==> config.mk <==
export PLATFORM = asap7
export DESIGN_NAME = fetch_pc_ctrl_flat
export DESIGN_NICKNAME = d
export VERILOG_FILES = /design/src/rtl/fetch_pc_ctrl_pkg.sv /design/src/rtl/fetch_pc_ctrl_if.sv /design/src/rtl/fetch_pc_ctrl_redirect_arbiter.sv /design/src/rtl/fetch_pc_ctrl.sv /design/src/flat_wrapper.sv
export SDC_FILE = /design/constraint.sdc
export NUM_CORES = 1
export LEC_CHECK = 0
export ABC_AREA = 1
export BUFFER_PORTS_ARGS = -buffer_cell BUFx2_ASAP7_75t_R
export CORE_MARGIN = 1.5
export CORE_UTILIZATION = 33
export CORNER = TC
export DETAILED_ROUTE_END_ITERATION = 8
export PLACE_DENSITY = 0.58
export RECOVER_POWER = 25
export SYNTH_ARGS = -nofsm -noshare
export SYNTH_HDL_FRONTEND = slang
export SYNTH_SLANG_ARGS = --single-unit
==> constraint.sdc <==
# times in ps, capacitances in fF
create_clock -name clk -period 568 [get_ports clk]
set_input_delay 28.4 -clock clk [delete_from_list [all_inputs] [get_ports clk]]
set_output_delay 28.4 -clock clk [all_outputs]
set_load 5 [all_outputs]
==> src/rtl/fetch_pc_ctrl_pkg.sv <==
// Shared encodings for the fetch PC controller: next-PC mux select codes,
// fetch FSM state codes and the redirect priority encoder.
package fetch_pc_ctrl_pkg;

    // Select codes for the external 4:1 next-PC mux. The numeric order
    // doubles as redirect priority, so a larger code always wins.
    localparam logic [1:0] SEL_NEXT_INS = 2'b00;
    localparam logic [1:0] SEL_BRANCH   = 2'b01;
    localparam logic [1:0] SEL_JUMP     = 2'b10;
    localparam logic [1:0] SEL_ZERO     = 2'b11;

    localparam logic [1:0] ST_REQ  = 2'b00;
    localparam logic [1:0] ST_WAIT = 2'b01;
    localparam logic [1:0] ST_HOLD = 2'b10;

    localparam logic [31:0] DEFAULT_RESET_PC = 32'h0000_3000;
    localparam logic [31:0] ZERO_PC          = 32'h0000_0000;

    function automatic logic [1:0] redirect_code(
        input logic zero,
        input logic jump,
        input logic branch
    );
        if (zero)
            return SEL_ZERO;
        if (jump)
            return SEL_JUMP;
        if (branch)
            return SEL_BRANCH;
        return SEL_NEXT_INS;
    endfunction

endpackage

==> src/rtl/fetch_pc_ctrl_if.sv <==
// Instruction-memory request/grant/response and decode valid/ready signals
// seen by the fetch PC controller.
interface fetch_pc_ctrl_if;

    logic        imem_req;
    logic [31:0] imem_addr;
    logic        imem_gnt;
    logic        imem_rvalid;
    logic [31:0] imem_rdata;

    logic        instr_valid;
    logic [31:0] instr;
    logic [31:0] instr_pc;
    logic        instr_ready;

    modport master (
        output imem_req, imem_addr, instr_valid, instr, instr_pc,
        input  imem_gnt, imem_rvalid, imem_rdata, instr_ready
    );

    modport slave (
        input  imem_req, imem_addr, instr_valid, instr, instr_pc,
        output imem_gnt, imem_rvalid, imem_rdata, instr_ready
    );

endinterface

==> src/rtl/fetch_pc_ctrl_redirect_arbiter.sv <==
// Latches redirect pulses by priority, drives the next-PC select code and
// flags in-flight fetches whose response must be thrown away.
module fetch_pc_ctrl_redirect_arbiter
    import fetch_pc_ctrl_pkg::*;
(
    input  logic       clk,
    input  logic       rst,
    input  logic       redir_zero,
    input  logic       redir_jump,
    input  logic       redir_branch,
    input  logic [1:0] state,
    input  logic       imem_gnt,
    input  logic       imem_rvalid,
    input  logic       accept,
    output logic [1:0] pc_sel,
    output logic       redirect_now,
    output logic       kill
);

    logic [1:0] pending;
    logic [1:0] pulse_code;
    logic [1:0] pending_base;
    logic [1:0] pending_next;

    // Outside HOLD a pending redirect is applied immediately; in HOLD it
    // waits for decode to accept the held instruction.
    assign redirect_now = (pending != SEL_NEXT_INS) && (state != ST_HOLD);
    assign pc_sel       = pending;

    // NOTE: every always_comb output gets a default first so no path can hold an old value and infer a latch.
    always_comb begin
        pulse_code   = redirect_code(redir_zero, redir_jump, redir_branch);
        pending_base = (accept || redirect_now) ? SEL_NEXT_INS : pending;
        pending_next = pending_base;
        if (pulse_code > pending_base)
            pending_next = pulse_code;
    end

    always_ff @(posedge clk) begin
        if (rst) begin
            pending <= SEL_NEXT_INS;
            kill    <= 1'b0;
        end else begin
            pending <= pending_next;
            if (state == ST_WAIT && imem_rvalid)
                kill <= 1'b0;
            else if (redirect_now && (state == ST_WAIT || (state == ST_REQ && imem_gnt)))
                kill <= 1'b1;
        end
    end

endmodule

==> src/rtl/fetch_pc_ctrl.sv <==
// Architectural PC register and REQ/WAIT/HOLD fetch FSM feeding decode;
// redirect handling lives in the redirect arbiter.
module fetch_pc_ctrl
    import fetch_pc_ctrl_pkg::*;
#(
    parameter logic [31:0] RESET_PC = DEFAULT_RESET_PC
) (
    input  logic            clk,
    input  logic            rst,
    input  logic [31:0]     next_pc,
    output logic [31:0]     pc_add4,
    output logic [1:0]      pc_sel,
    output logic [31:0]     pc,
    input  logic            redir_zero,
    input  logic            redir_jump,
    input  logic            redir_branch,
    fetch_pc_ctrl_if.master bus
);

    logic [1:0] state;
    logic       accept;
    logic       redirect_now;
    logic       kill;

    assign accept        = (state == ST_HOLD) && bus.instr_ready;
    assign pc_add4       = pc + 32'd4;
    assign bus.imem_addr = pc;
    assign bus.imem_req  = (state == ST_REQ) && !rst;

    fetch_pc_ctrl_redirect_arbiter u_arbiter (
        .clk          (clk),
        .rst          (rst),
        .redir_zero   (redir_zero),
        .redir_jump   (redir_jump),
        .redir_branch (redir_branch),
        .state        (state),
        .imem_gnt     (bus.imem_gnt),
        .imem_rvalid  (bus.imem_rvalid),
        .accept       (accept),
        .pc_sel       (pc_sel),
        .redirect_now (redirect_now),
        .kill         (kill)
    );

    // NOTE: sequential state uses non-blocking assignments so every register samples pre-edge values.
    always_ff @(posedge clk) begin
        if (rst) begin
            state           <= ST_REQ;
            pc              <= RESET_PC;
            bus.instr_valid <= 1'b0;
            bus.instr       <= 32'd0;
            bus.instr_pc    <= 32'd0;
        end else begin
            if (accept || redirect_now)
                pc <= next_pc;

            case (state)
                ST_REQ: begin
                    if (bus.imem_gnt)
                        state <= ST_WAIT;
                end
                ST_WAIT: begin
                    if (bus.imem_rvalid) begin
                        // A redirect applied this cycle also makes the response stale.
                        if (kill || redirect_now) begin
                            state <= ST_REQ;
                        end else begin
                            bus.instr       <= bus.imem_rdata;
                            bus.instr_pc    <= pc;
                            bus.instr_valid <= 1'b1;
                            state           <= ST_HOLD;
                        end
                    end
                end
                ST_HOLD: begin
                    if (bus.instr_ready) begin
                        bus.instr_valid <= 1'b0;
                        state           <= ST_REQ;
                    end
                end
                default: state <= ST_REQ;
            endcase
        end
    end

endmodule
==> src/flat_wrapper.sv <==
// flat-port wrapper written by rule: the top's interface ports become plain ports
module fetch_pc_ctrl_flat import fetch_pc_ctrl_pkg::*;
#(
    parameter logic [31:0] RESET_PC = DEFAULT_RESET_PC
)
  (clk, rst, next_pc, pc_add4, pc_sel, pc, redir_zero, redir_jump, redir_branch, bus_imem_req, bus_imem_addr, bus_instr_valid, bus_instr, bus_instr_pc, bus_imem_gnt, bus_imem_rvalid, bus_imem_rdata, bus_instr_ready);
  fetch_pc_ctrl_if bus_i ();
  input  logic clk;
  input  logic rst;
  input  logic [31:0] next_pc;
  output logic [31:0] pc_add4;
  output logic [1:0] pc_sel;
  output logic [31:0] pc;
  input  logic redir_zero;
  input  logic redir_jump;
  input  logic redir_branch;
  output wire logic [$bits(bus_i.imem_req)-1:0] bus_imem_req;
  output wire logic [$bits(bus_i.imem_addr)-1:0] bus_imem_addr;
  output wire logic [$bits(bus_i.instr_valid)-1:0] bus_instr_valid;
  output wire logic [$bits(bus_i.instr)-1:0] bus_instr;
  output wire logic [$bits(bus_i.instr_pc)-1:0] bus_instr_pc;
  input wire logic [$bits(bus_i.imem_gnt)-1:0] bus_imem_gnt;
  input wire logic [$bits(bus_i.imem_rvalid)-1:0] bus_imem_rvalid;
  input wire logic [$bits(bus_i.imem_rdata)-1:0] bus_imem_rdata;
  input wire logic [$bits(bus_i.instr_ready)-1:0] bus_instr_ready;
  assign bus_imem_req = bus_i.imem_req;
  assign bus_imem_addr = bus_i.imem_addr;
  assign bus_instr_valid = bus_i.instr_valid;
  assign bus_instr = bus_i.instr;
  assign bus_instr_pc = bus_i.instr_pc;
  assign bus_i.imem_gnt = bus_imem_gnt;
  assign bus_i.imem_rvalid = bus_imem_rvalid;
  assign bus_i.imem_rdata = bus_imem_rdata;
  assign bus_i.instr_ready = bus_instr_ready;
  fetch_pc_ctrl #(.RESET_PC(RESET_PC)) u_core (.clk(clk), .rst(rst), .next_pc(next_pc), .pc_add4(pc_add4), .pc_sel(pc_sel), .pc(pc), .redir_zero(redir_zero), .redir_jump(redir_jump), .redir_branch(redir_branch), .bus(bus_i));
endmodule
==> results of run 1 <==
-- worst register-to-register path: cells and delay by family, from the launching register on --
kind                   cells  stage delay, ps
and+or+nand+nor            3             131
buffers and inverters      2              87
DFF                        1              69
AOI/OAI and AO/OA          2              43
-- state kept, by name (all words and copies together), names as in the netlist --
name / cells
u_core.bus.imem_addr: 32
u_core.bus.instr: 32
u_core.bus.instr_pc: 32
u_core.state: 2
u_core.u_arbiter.pc_sel: 2
u_core.bus.instr_valid: 1
u_core.u_arbiter.kill: 1
-- through the flow --
stage,total power [mW],cell area (um^2),utilization (%),worst slack [ps]
2_1_floorplan,0.3717,81.62,-,278.8
3_3_place_gp,0.4025,95.00,39.28,220.8
3_5_place_dp,0.4028,95.00,39.28,219.8
4_1_cts,0.5465,106.9,44.19,180.9
5_1_grt,0.5578,106.9,44.19,167.5
6_report,0.5414,106.9,44.19,189.0
-- worst max-delay path by stage --
stage                                        from  cells past startpoint                       end  slack [ps]
final                     u_core.bus.imem_addr[2]                      7               pc_add4[19]         189
after global placement                        rst                      5  u_core.bus.imem_addr[27]         221
after detailed placement                      rst                      5  u_core.bus.imem_addr[27]         220
after global routing      u_core.bus.imem_addr[2]                      7               pc_add4[19]         168
after floorplan           u_core.bus.imem_addr[2]                      6               pc_add4[19]         279
after CTS                 u_core.bus.imem_addr[2]                      7               pc_add4[19]         181
-- area by class of cell --
| class | instances | area [um^2] | area share, % |
|---|---|---|---|
| multi-input cells | 356 | 39.41 | 36.88 |
| flip-flops and latches | 102 | 29.74 | 27.83 |
| repair buffers | 375 | 27.51 | 25.75 |
| inverters | 111 | 4.928 | 4.612 |
| well taps | 114 | 3.324 | 3.111 |
| clock buffers | 11 | 1.473 | 1.378 |
| clock inverters | 5 | 0.4666 | 0.4366 |
-- cell usage in the layout, fill, tap and decap left out, types with 2 or more instances in the layout --
| cell type | netlist | layout |
|---|---|---|
| AND2x2 | 9 | 9 |
| AND2x4 | 3 | 3 |
| AND3x1 | 5 | 5 |
| AO21x1 | 33 | 33 |
| AOI211x1 | 2 | 2 |
| AOI21x1 | 107 | 107 |
| BUFx2 | 47 | 371 |
| BUFx3 | 27 | 2 |
| BUFx4 | 1 | 9 |
| BUFx6f | 9 | 2 |
| DFFHQNx1 | 102 | 102 |
| INVx1 | 107 | 107 |
| INVx2 | 4 | 3 |
| INVx3 | 0 | 3 |
| INVx5 | 0 | 2 |
| NAND2x1 | 37 | 37 |
| NAND2x2 | 4 | 4 |
| NAND3x1 | 5 | 5 |
| NOR2x1 | 51 | 51 |
| NOR2x2 | 11 | 11 |
| NOR3x1 | 2 | 2 |
| OA21x2 | 4 | 4 |
| OAI21x1 | 62 | 62 |
| XOR2x2 | 18 | 18 |
-- report_power, final --
part	switching, mW	internal (mW)	total, mW
sequential	0.0192	0.228	0.247
combinational	0.0986	0.0617	0.160
clock	0.0791	0.0545	0.134
total	0.197	0.344	0.541
-- kinds of logic after synthesis --
group,after synthesis,synth area share (%)
simple gates,128,15.77
xor+xnor,19,3.751
flops,102,36.44
compound gates,209,28.76
buf+inv,198,15.27
-- metal layers --
metal | vias to the layer above | global-route usage [%] | part of all wire, %
M5 | 0 | 1.847 | 4.5
M4 | 107 | 4.563 | 13
M3 | 397 | 13.90 | 44
M7 | - | 0 | 0
M2 | 3195 | 15.58 | 38
M6 | 0 | 0 | 0
M1 | 2595 | - | -
-- what timing repair did --
item                                    CTS  global route
endpoints found under the setup margin    0             0
hold buffers                            136             0
gates resized for setup                   0             0
hold endpoints to repair                 69             0
==> impl_metrics.env, run 1 <==
export IMPL_status="finished, final reports clean"
export IMPL_syn_area_um2=81.62
export IMPL_clock_sink_count=102
export IMPL_holdPathEnd="u_core.u_arbiter.kill"
export IMPL_period_share_pct=66.72
export IMPL_htreeDepth=3
export IMPL_pin_count=236
export IMPL_r2r_cells=7
export IMPL_netlist_top_cells_area="DFFHQNx1, AOI21x1, OAI21x1"
export IMPL_final_nets=1027
export IMPL_cp_arrival_ps=351
export IMPL_postSynthAreaPerCell_um2=0.1244
export IMPL_postRouteAntennaNets=0
export IMPL_start_util_pct=33.75
export IMPL_grt_ovfl_total=0
export IMPL_period_needed_ps=379.0
export IMPL_hold_path_depth=4
export IMPL_track_usage_pct=7.307
export IMPL_drc_errors=0
export IMPL_p_leak_nw=90.68
export IMPL_path_delay_family="simple AND/OR/NAND/NOR gates"
export IMPL_gp_congestion=0.5534
export IMPL_r2r_slack_ps=225
export IMPL_critPathCaptureType="output pin"
export IMPL_die_x_um=18.73
export IMPL_syn_nets=728
export IMPL_finalHoldViolCount=0
export IMPL_timing_fmax_mhz=2639
export IMPL_root_buffer="BUFx4"
export IMPL_clkLatencyLatePin_ps=68
export IMPL_yosysUniqueCellTypes=26
export IMPL_hold_path_startpoint="bus_imem_gnt"
export IMPL_crit_buf_inv=1
export IMPL_routedWlPerCell_um=1.975
export IMPL_maxSlewViolCount=0
export IMPL_setup_viol=0
export IMPL_peakVddDrop_v=0.002214
export IMPL_wl_m2_um=814
export IMPL_critPathSlowestCell="DFFHQNx1"
export IMPL_first_pass_iters=2
export IMPL_die_area_um2=350.7
export IMPL_synth_warning_count=1
export IMPL_ys_seq_area_share_pct=36.44
export IMPL_wl_m4_um=280
export IMPL_ys_seq_elements=102
export IMPL_routed_via_density=5.860
export IMPL_max_slew_margin_pct=21.44
export IMPL_p_per_area_nw_per_um2=5067
export IMPL_num_rows=57
export IMPL_dr_wl_m3_um=930
export IMPL_num_vias=6294
export IMPL_worstMarginPinSlew_ps=251.4
export IMPL_dp_hpwl_um=1638
export IMPL_cp_max_fo=6
export IMPL_core_area_um2=241.8
export IMPL_area_growth_pct=30.92
export IMPL_stdcell_count=1074
export IMPL_cp_cell_sequence="NOR2x2, NAND2x2, NOR2x2, NAND2x2, NOR2x1, XOR2x2, BUFx2"
export IMPL_die_h_um=18.73
export IMPL_yosysTopAreaCell="DFFHQNx1"
export IMPL_final_setup_skew_ps=5.355
export IMPL_numCtsBuffers=9
export IMPL_fin_setup_tns_ps=0
export IMPL_port_buffers=235
export IMPL_worstReg2RegStart="u_core.state[1]"
export IMPL_postCtsSetupBuffers=0
export IMPL_worstReg2RegEnd="u_core.bus.imem_addr[3]"
export IMPL_fillers=1316
export IMPL_wl_um=2121
export IMPL_num_antenna_cells=0
export IMPL_drt_iter0_markers=79
export IMPL_netlist_instances=656
export IMPL_rsz0062_at_grt="false"
export IMPL_synth_flop_cell="DFFHQNx1"
export IMPL_critical_path_max_stage_delay_ps=84
export IMPL_required_ps=540
export IMPL_async_flop_share_pct=0
export IMPL_max_cap_violations=0
export IMPL_critPathKind="flop to output pin"
export IMPL_clk_pin_slew_worst_paths_ps=30
export IMPL_dp_cells=922
export IMPL_synthTopCellsByCount="AOI21x1, INVx1, DFFHQNx1"
export IMPL_cts_path_max_buffers=2
export IMPL_synth_top_cell_area_share_pct=36.44
export IMPL_cts_tree="built"
export IMPL_grt_max_degree=98
export IMPL_holdWs_ps=7.823
export IMPL_grt_pass1_wl_um=3244
export IMPL_drive_gt1_share_pct=46.46
export IMPL_hp_class="primary input to flop"
export IMPL_grt_pass1_vias=6252
export IMPL_start_kind="flop"
Note: power is estimated with default switching activity, not from simulation.
==> run 2, diff against run 1 <==
--- a/config.mk
+++ b/config.mk
@@ -5,13 +5,13 @@
 export SDC_FILE = /design/constraint.sdc
 export NUM_CORES = 1
 export LEC_CHECK = 0
-export ABC_AREA = 1
+export ABC_AREA = 0
 export BUFFER_PORTS_ARGS = -buffer_cell BUFx2_ASAP7_75t_R
 export CORE_MARGIN = 1.5
 export CORE_UTILIZATION = 33
 export CORNER = TC
 export DETAILED_ROUTE_END_ITERATION = 8
-export PLACE_DENSITY = 0.58
+export PLACE_DENSITY = 0.6
 export RECOVER_POWER = 25
 export SYNTH_ARGS = -nofsm -noshare
 export SYNTH_HDL_FRONTEND = slang
==> constraint.sdc (replaced) <==
# times in ps, capacitances in fF
create_clock -name clk -period 390 [get_ports clk]
set_input_delay 19.5 -clock clk [delete_from_list [all_inputs] [get_ports clk]]
set_output_delay 19.5 -clock clk [all_outputs]
set_load 5 [all_outputs]
==> run 2 against run 1 <==
  * Via count increased by 4.0%
  * Sequential share of layout area increased by 1.7 points
  * Power increased by 51%
  * Synthesized cell count decreased by 14%
  * The run now ends with setup timing unresolved
  * Critical path type unchanged
  * Synthesized area decreased by 15%
  * Utilization increased by 4.4 points
  * Non-clock buffer count increased by 34
  * Final area decreased by 5.8%
  * Routed wire length about the same
  * Clock-buffer cell count increased by 1
  * Critical path depth decreased by 1
==> impl_metrics.env, run 2 <==
export IMPL_dp_cells=841
export IMPL_final_nets=983
export IMPL_stdcell_count=1022
export IMPL_die_x_um=17.49
export IMPL_internal_power_uw=547.2
export IMPL_die_h_um=17.49
export IMPL_synth_top_cell_area_share_pct=42.91
export IMPL_wl_m4_um=201
export IMPL_cts_path_max_buffers=2
export IMPL_syn_area_um2=69.31
export IMPL_final_util_pct=48.61
export IMPL_period_share_pct=101.6
export IMPL_num_antenna_cells=0
export IMPL_setup_viol=3
export IMPL_switching_share_pct=33.22
export IMPL_switchingPower_uw=272.3
export IMPL_rsz0062_at_grt="true"
export IMPL_routed_via_density=6.407
export IMPL_synthTopCellsByCount="INVx1, DFFHQNx1, OA211x2"
export IMPL_first_pass_iters=4
export IMPL_num_rows=53
export IMPL_timing_fmax_mhz=2523
export IMPL_r2r_slack_ps=84
export IMPL_final_common_cell="BUFx2"
export IMPL_async_flop_share_pct=0
export IMPL_p_per_area_nw_per_um2=8142
export IMPL_syn_nets=637
export IMPL_ys_seq_area_share_pct=42.91
export IMPL_drt_iter0_markers=78
export IMPL_final_setup_skew_ps=5.266
export IMPL_fin_ws_ps=-6.284
export IMPL_max_slew_margin_pct=43.83
export IMPL_root_buffer="BUFx4"
export IMPL_cp_arrival_ps=377
export IMPL_period_needed_ps=396.3
export IMPL_grt_pass1_vias=6227
export IMPL_wl_um=2119
export IMPL_hold_path_depth=5
export IMPL_gp_congestion=0.5869
export IMPL_hold_path_startpoint="bus_instr_ready"
export IMPL_cp_max_fo=4
export IMPL_clk_pin_slew_worst_paths_ps=32
export IMPL_p_comb_share_pct=31.0
export IMPL_pin_count=236
export IMPL_yosysUniqueCellTypes=23
export IMPL_critPathSlowestCell="DFFHQNx1"
export IMPL_critPathKind="flop to output pin"
export IMPL_synth_most_common_cell="INVx1"
export IMPL_fin_setup_tns_ps=-13.83
export IMPL_dp_hpwl_um=1509
export IMPL_grt_pass1_wl_um=3193
export IMPL_drc_errors=0
export IMPL_finalHoldViolCount=0
export IMPL_routedWlPerCell_um=2.073
export IMPL_netlist_instances=565
export IMPL_postSynthAreaPerCell_um2=0.1227
export IMPL_maxSlewViolCount=0
export IMPL_r2r_cells=5
export IMPL_area_growth_pct=45.23
export IMPL_clock_sink_count=102
export IMPL_core_area_um2=207.1
export IMPL_crit_path_frequent_cell="OR4x1"
export IMPL_hp_class="primary input to flop"
export IMPL_start_util_pct=33.47
export IMPL_grt_max_degree=67
export IMPL_die_area_um2=306.0
export IMPL_clkLatencyLatePin_ps=68
export IMPL_cts_tree="built"
export IMPL_required_ps=371
export IMPL_critical_path_max_stage_delay_ps=59
export IMPL_violations="setup timing"
export IMPL_num_vias=6548
export IMPL_ys_seq_elements=102
export IMPL_dr_wl_m3_um=997
export IMPL_max_cap_violations=0
export IMPL_synth_warning_count=1
export IMPL_cp_cell_sequence="OR5x1, OR4x1, OR3x2, OR4x1, XNOR2x1, BUFx3"
export IMPL_htreeDepth=3
export IMPL_numCtsBuffers=9
export IMPL_fillers=1095
export IMPL_yosysTopAreaCell="DFFHQNx1"
export IMPL_synth_flop_cell="DFFHQNx1"
export IMPL_drive_gt1_share_pct=61.14
export IMPL_power_frac_seq_pct=42.0
export IMPL_holdWs_ps=10.87
export IMPL_p_leak_nw=97.84
export IMPL_worstReg2RegStart="u_core.state[0]"
export IMPL_critPathCaptureType="output pin"
export IMPL_start_kind="flop"
export IMPL_status="finished, violations left"
export IMPL_grt_ovfl_total=0
export IMPL_final_cell_mix="BUFx2, INVx1, DFFHQNx1, OA211x2, AO21x1"
export IMPL_startpoint="u_core.bus.imem_addr[4]"
export IMPL_netlist_top_cells_area="DFFHQNx1, OA211x2, AO21x1"
export IMPL_pwr_share_clk_pct=27.0
export IMPL_routed_top_layer="M5"
export IMPL_postRouteAntennaNets=0
export IMPL_peakVddDrop_v=0.002478
export IMPL_p_total_uw=819.6
export IMPL_worstMarginPinSlew_ps=179.8
export IMPL_wl_m2_um=805
export IMPL_track_usage_pct=8.118
export IMPL_port_buffers=235
-- run 2: repair_timing --
item,4_1_cts,5_1_grt
hold buffers,143,0
gates resized for setup,13,4
pin swaps,6,5
hold endpoints to repair,69,0
setup buffers,18,4
endpoints found under the setup margin,11,11
-- run 2: logic make-up (layout without fill, tap and decap cells) --
family / count (synthesis) / count (layout) / share of synthesized area (%)
DFF: 102 / 102 / 42.91
and+or+nand+nor: 84 / 84 / 10.90
buffers and inverters: 180 / 531 / 14.49
xor gates and xnor gates: 17 / 17 / 3.976
AOI/OAI and AO/OA: 182 / 182 / 27.72
-- run 2: power by group through the flow --
stage | Combinational, mW | Clock, mW | Sequential, mW
floorplan | 0.163 | 0 | 0.360
global placement | 0.217 | 0 | 0.361
detailed placement | 0.218 | 0 | 0.361
finish | 0.254 | 0.221 | 0.344
global route | 0.264 | 0.234 | 0.345
CTS | 0.253 | 0.225 | 0.344
-- run 2: cell type report --
cell class                      instances  area [um^2]  area share (%)
Timing Repair Buffer                  409        30.79           30.59
Sequential cell                       102        29.74           29.55
Multi-Input combinational cell        283        29.58           29.39
Tap cell                              106        3.091           3.071
Clock buffer                           12        1.910           1.897
Inverter                              106        4.651           4.621
Clock inverter                          4       0.8894          0.8835
-- run 2: metrics by stage --
stage / setup WS [ps] / area [um^2]
after global placement: 34.66 / 85.05
after global routing: -18.52 / 100.7
after CTS: -9.939 / 100.2
final: -6.284 / 100.7
after detailed placement: 30.11 / 85.05
after floorplan: 40.58 / 69.31
-- run 2: path summary, 6_finish.rpt --
path | to
worst min register to register | u_core.u_arbiter.kill
worst max-delay path | pc_add4[27]
worst min-delay path | u_core.bus.instr_valid
worst max register to register | u_core.bus.instr_pc[18]
-- run 2: per-layer routing --
| metal | track usage (%) | vias up |
|---|---|---|
| M7 | 0 | - |
| M6 | 0 | 0 |
| M5 | 2.581 | 0 |
| M4 | 3.144 | 143 |
| M3 | 16.32 | 467 |
| M2 | 17.46 | 3410 |
| M1 | - | 2528 |
-- run 2: critical path, delay by kind of cell (launching register included) --
family                    cells  cell delay [ps]
buffers and inverters         1               25
DFF                           1               59
xor gates and xnor gates      1               24
and+or+nand+nor               4              199
==> run 3, diff against run 2 <==
--- a/config.mk
+++ b/config.mk
@@ -11,6 +11,7 @@
 export CORE_UTILIZATION = 33
 export CORNER = TC
 export DETAILED_ROUTE_END_ITERATION = 8
+export MAX_ROUTING_LAYER = M5
 export PLACE_DENSITY = 0.6
 export RECOVER_POWER = 25
 export SYNTH_ARGS = -nofsm -noshare
==> run 3 against run 2 <==
  * The flow still finishes with violations (setup timing)
  * First-iteration DRC count rose by 82%
  * Utilization fell by 0.25 points
  * Sequential power barely moved
==> impl_metrics.env, run 3 (synthesis results as in run 2) <==
export IMPL_gp_congestion=0.6550
export IMPL_clkLatencyLatePin_ps=67
export IMPL_p_comb_share_pct=31.1
export IMPL_die_area_um2=306.0
export IMPL_p_per_area_nw_per_um2=8113
export IMPL_worstReg2RegStart="u_core.state[0]"
export IMPL_hold_path_depth=5
export IMPL_holdWs_ps=10.95
export IMPL_period_needed_ps=395.5
export IMPL_max_slew_margin_pct=43.65
export IMPL_pin_count=236
export IMPL_worstMarginPinSlew_ps=180.3
export IMPL_numCtsBuffers=9
export IMPL_clk_pin_slew_worst_paths_ps=31
export IMPL_routedWlPerCell_um=2.057
export IMPL_cp_max_fo=5
export IMPL_grt_pass1_wl_um=3190
export IMPL_track_usage_pct=10.56
export IMPL_wl_um=2098
export IMPL_area_growth_pct=44.47
export IMPL_switchingPower_uw=265.9
export IMPL_worstReg2RegEnd="u_core.bus.instr_pc[22]"
export IMPL_post_place_ws_ps=31.13
export IMPL_status="finished, violations left"
export IMPL_final_setup_skew_ps=4.990
export IMPL_max_cap_violations=0
export IMPL_cts_tree="built"
export IMPL_num_rows=53
export IMPL_startpoint="u_core.bus.imem_addr[5]"
export IMPL_first_pass_iters=3
export IMPL_drt_iter0_markers=142
export IMPL_core_area_um2=207.1
export IMPL_grt_ovfl_total=0
export IMPL_routed_via_density=6.335
export IMPL_start_util_pct=33.47
export IMPL_grt_pass1_vias=6216
export IMPL_internal_power_uw=546.4
export IMPL_timing_fmax_mhz=2529
export IMPL_clock_sink_count=102
export IMPL_htreeDepth=3
export IMPL_violations="setup timing"
export IMPL_switching_share_pct=32.73
export IMPL_maxSlewViolCount=0
export IMPL_finalHoldViolCount=0
export IMPL_period_share_pct=101.4
export IMPL_final_cell_mix="BUFx2, INVx1, DFFHQNx1, OA211x2, AO21x1"
export IMPL_num_antenna_cells=0
export IMPL_critPathCaptureType="output pin"
export IMPL_critPathSlowestCell="OR5x1"
export IMPL_root_buffer="BUFx4"
export IMPL_drive_gt1_share_pct=60.94
export IMPL_peakVddDrop_v=0.002238
export IMPL_dp_hpwl_um=1506
export IMPL_port_buffers=235
export IMPL_critPathKind="flop to output pin"
export IMPL_num_vias=6462
export IMPL_postRouteAntennaNets=0
export IMPL_final_nets=981
export IMPL_cp_arrival_ps=376
export IMPL_die_h_um=17.49
export IMPL_crit_path_frequent_cell="OR4x1"
export IMPL_pwr_share_clk_pct=26.4
export IMPL_rsz0062_at_grt="true"
export IMPL_p_total_uw=812.4
export IMPL_p_leak_nw=97.38
export IMPL_setup_viol=2
export IMPL_die_x_um=17.49
export IMPL_start_kind="flop"
export IMPL_holdPathEnd="u_core.bus.instr_valid"
export IMPL_power_frac_seq_pct=42.4
export IMPL_fin_ws_ps=-5.455
export IMPL_final_common_cell="BUFx2"
export IMPL_hp_class="primary input to flop"
export IMPL_required_ps=371
export IMPL_drc_errors=0
export IMPL_fin_setup_tns_ps=-7.952
export IMPL_grt_max_degree=67
export IMPL_cts_path_max_buffers=2
export IMPL_hold_path_startpoint="bus_instr_ready"
export IMPL_cp_cell_sequence="OR5x1, OR4x1, OR3x2, OR4x1, XNOR2x1, BUFx3"
export IMPL_critical_path_max_stage_delay_ps=60
export IMPL_final_util_pct=48.35
export IMPL_r2r_cells=5
export IMPL_r2r_slack_ps=84
-- run 3: changes by cell type in the layout (fill, tap and decap cells not counted), sizes merged --
cell,previous run,this run
BUF,421,420
CKINVDC,2,1
-- run 3: worst max-delay path by stage --
stage                        endpoint  slack, ps  cells past startpoint
final                     pc_add4[27]         -5                      6
after CTS                 pc_add4[27]        -11                      6
after global routing      pc_add4[27]        -21                      6
after detailed placement  pc_add4[27]         31                      6
after global placement    pc_add4[27]         35                      6
after floorplan           pc_add4[27]         41                      5
-- run 3: stage by stage --
| stage | area [um^2] | cells |
|---|---|---|
| 3_3_place_gp | 85.05 | 841 |
| 6_report | 100.1 | 1020 |
| 2_1_floorplan | 69.31 | 565 |
| 4_1_cts | 99.46 | 1015 |
| 5_1_grt | 100.1 | 1020 |
| 3_5_place_dp | 85.05 | 841 |
-- run 3: cell type report --
class	count	area, um^2
multi-input cells	283	29.52
inverters	106	4.651
well taps	106	3.091
clock inverters	3	0.5249
flip-flops and latches	102	29.74
clock buffers	13	1.968
fillers	1032	107.0
repair buffers	407	30.63
-- run 3: metal layers --
layer / track usage (%) / vias to the layer above / routed length [um]
M5: 2.952 / 0 / 117
M7: - / - / 0
M3: 16.05 / 421 / 972
M2: 18.10 / 3375 / 820
M1: - / 2524 / -
M6: - / 0 / 0
M4: 2.515 / 142 / 187
-- run 3: repair_timing --
| item | 4_1_cts | 5_1_grt |
|---|---|---|
| endpoints found under the hold margin | 69 | 0 |
| resized for setup | 9 | 10 |
| endpoints found under the setup margin | 11 | 9 |
| hold buffers | 143 | 0 |
| setup buffers | 15 | 5 |
| pin swaps | 6 | 5 |
-- run 3: power by group through the flow --
stage | Sequential (mW) | Clock [mW] | Combinational [mW]
6_report | 0.345 | 0.215 | 0.253
5_1_grt | 0.346 | 0.228 | 0.263
4_1_cts | 0.345 | 0.219 | 0.251
3_5_place_dp | 0.361 | 0 | 0.218
3_3_place_gp | 0.361 | 0 | 0.217
2_1_floorplan | 0.360 | 0 | 0.163
-- run 3: worst max-delay path: cells and delay by family (launching register included) --
kind,cells,cell delay [ps]
AND/OR/NAND/NOR,4,199
XOR/XNOR,1,24
buffers and inverters,1,25
flip-flops,1,58
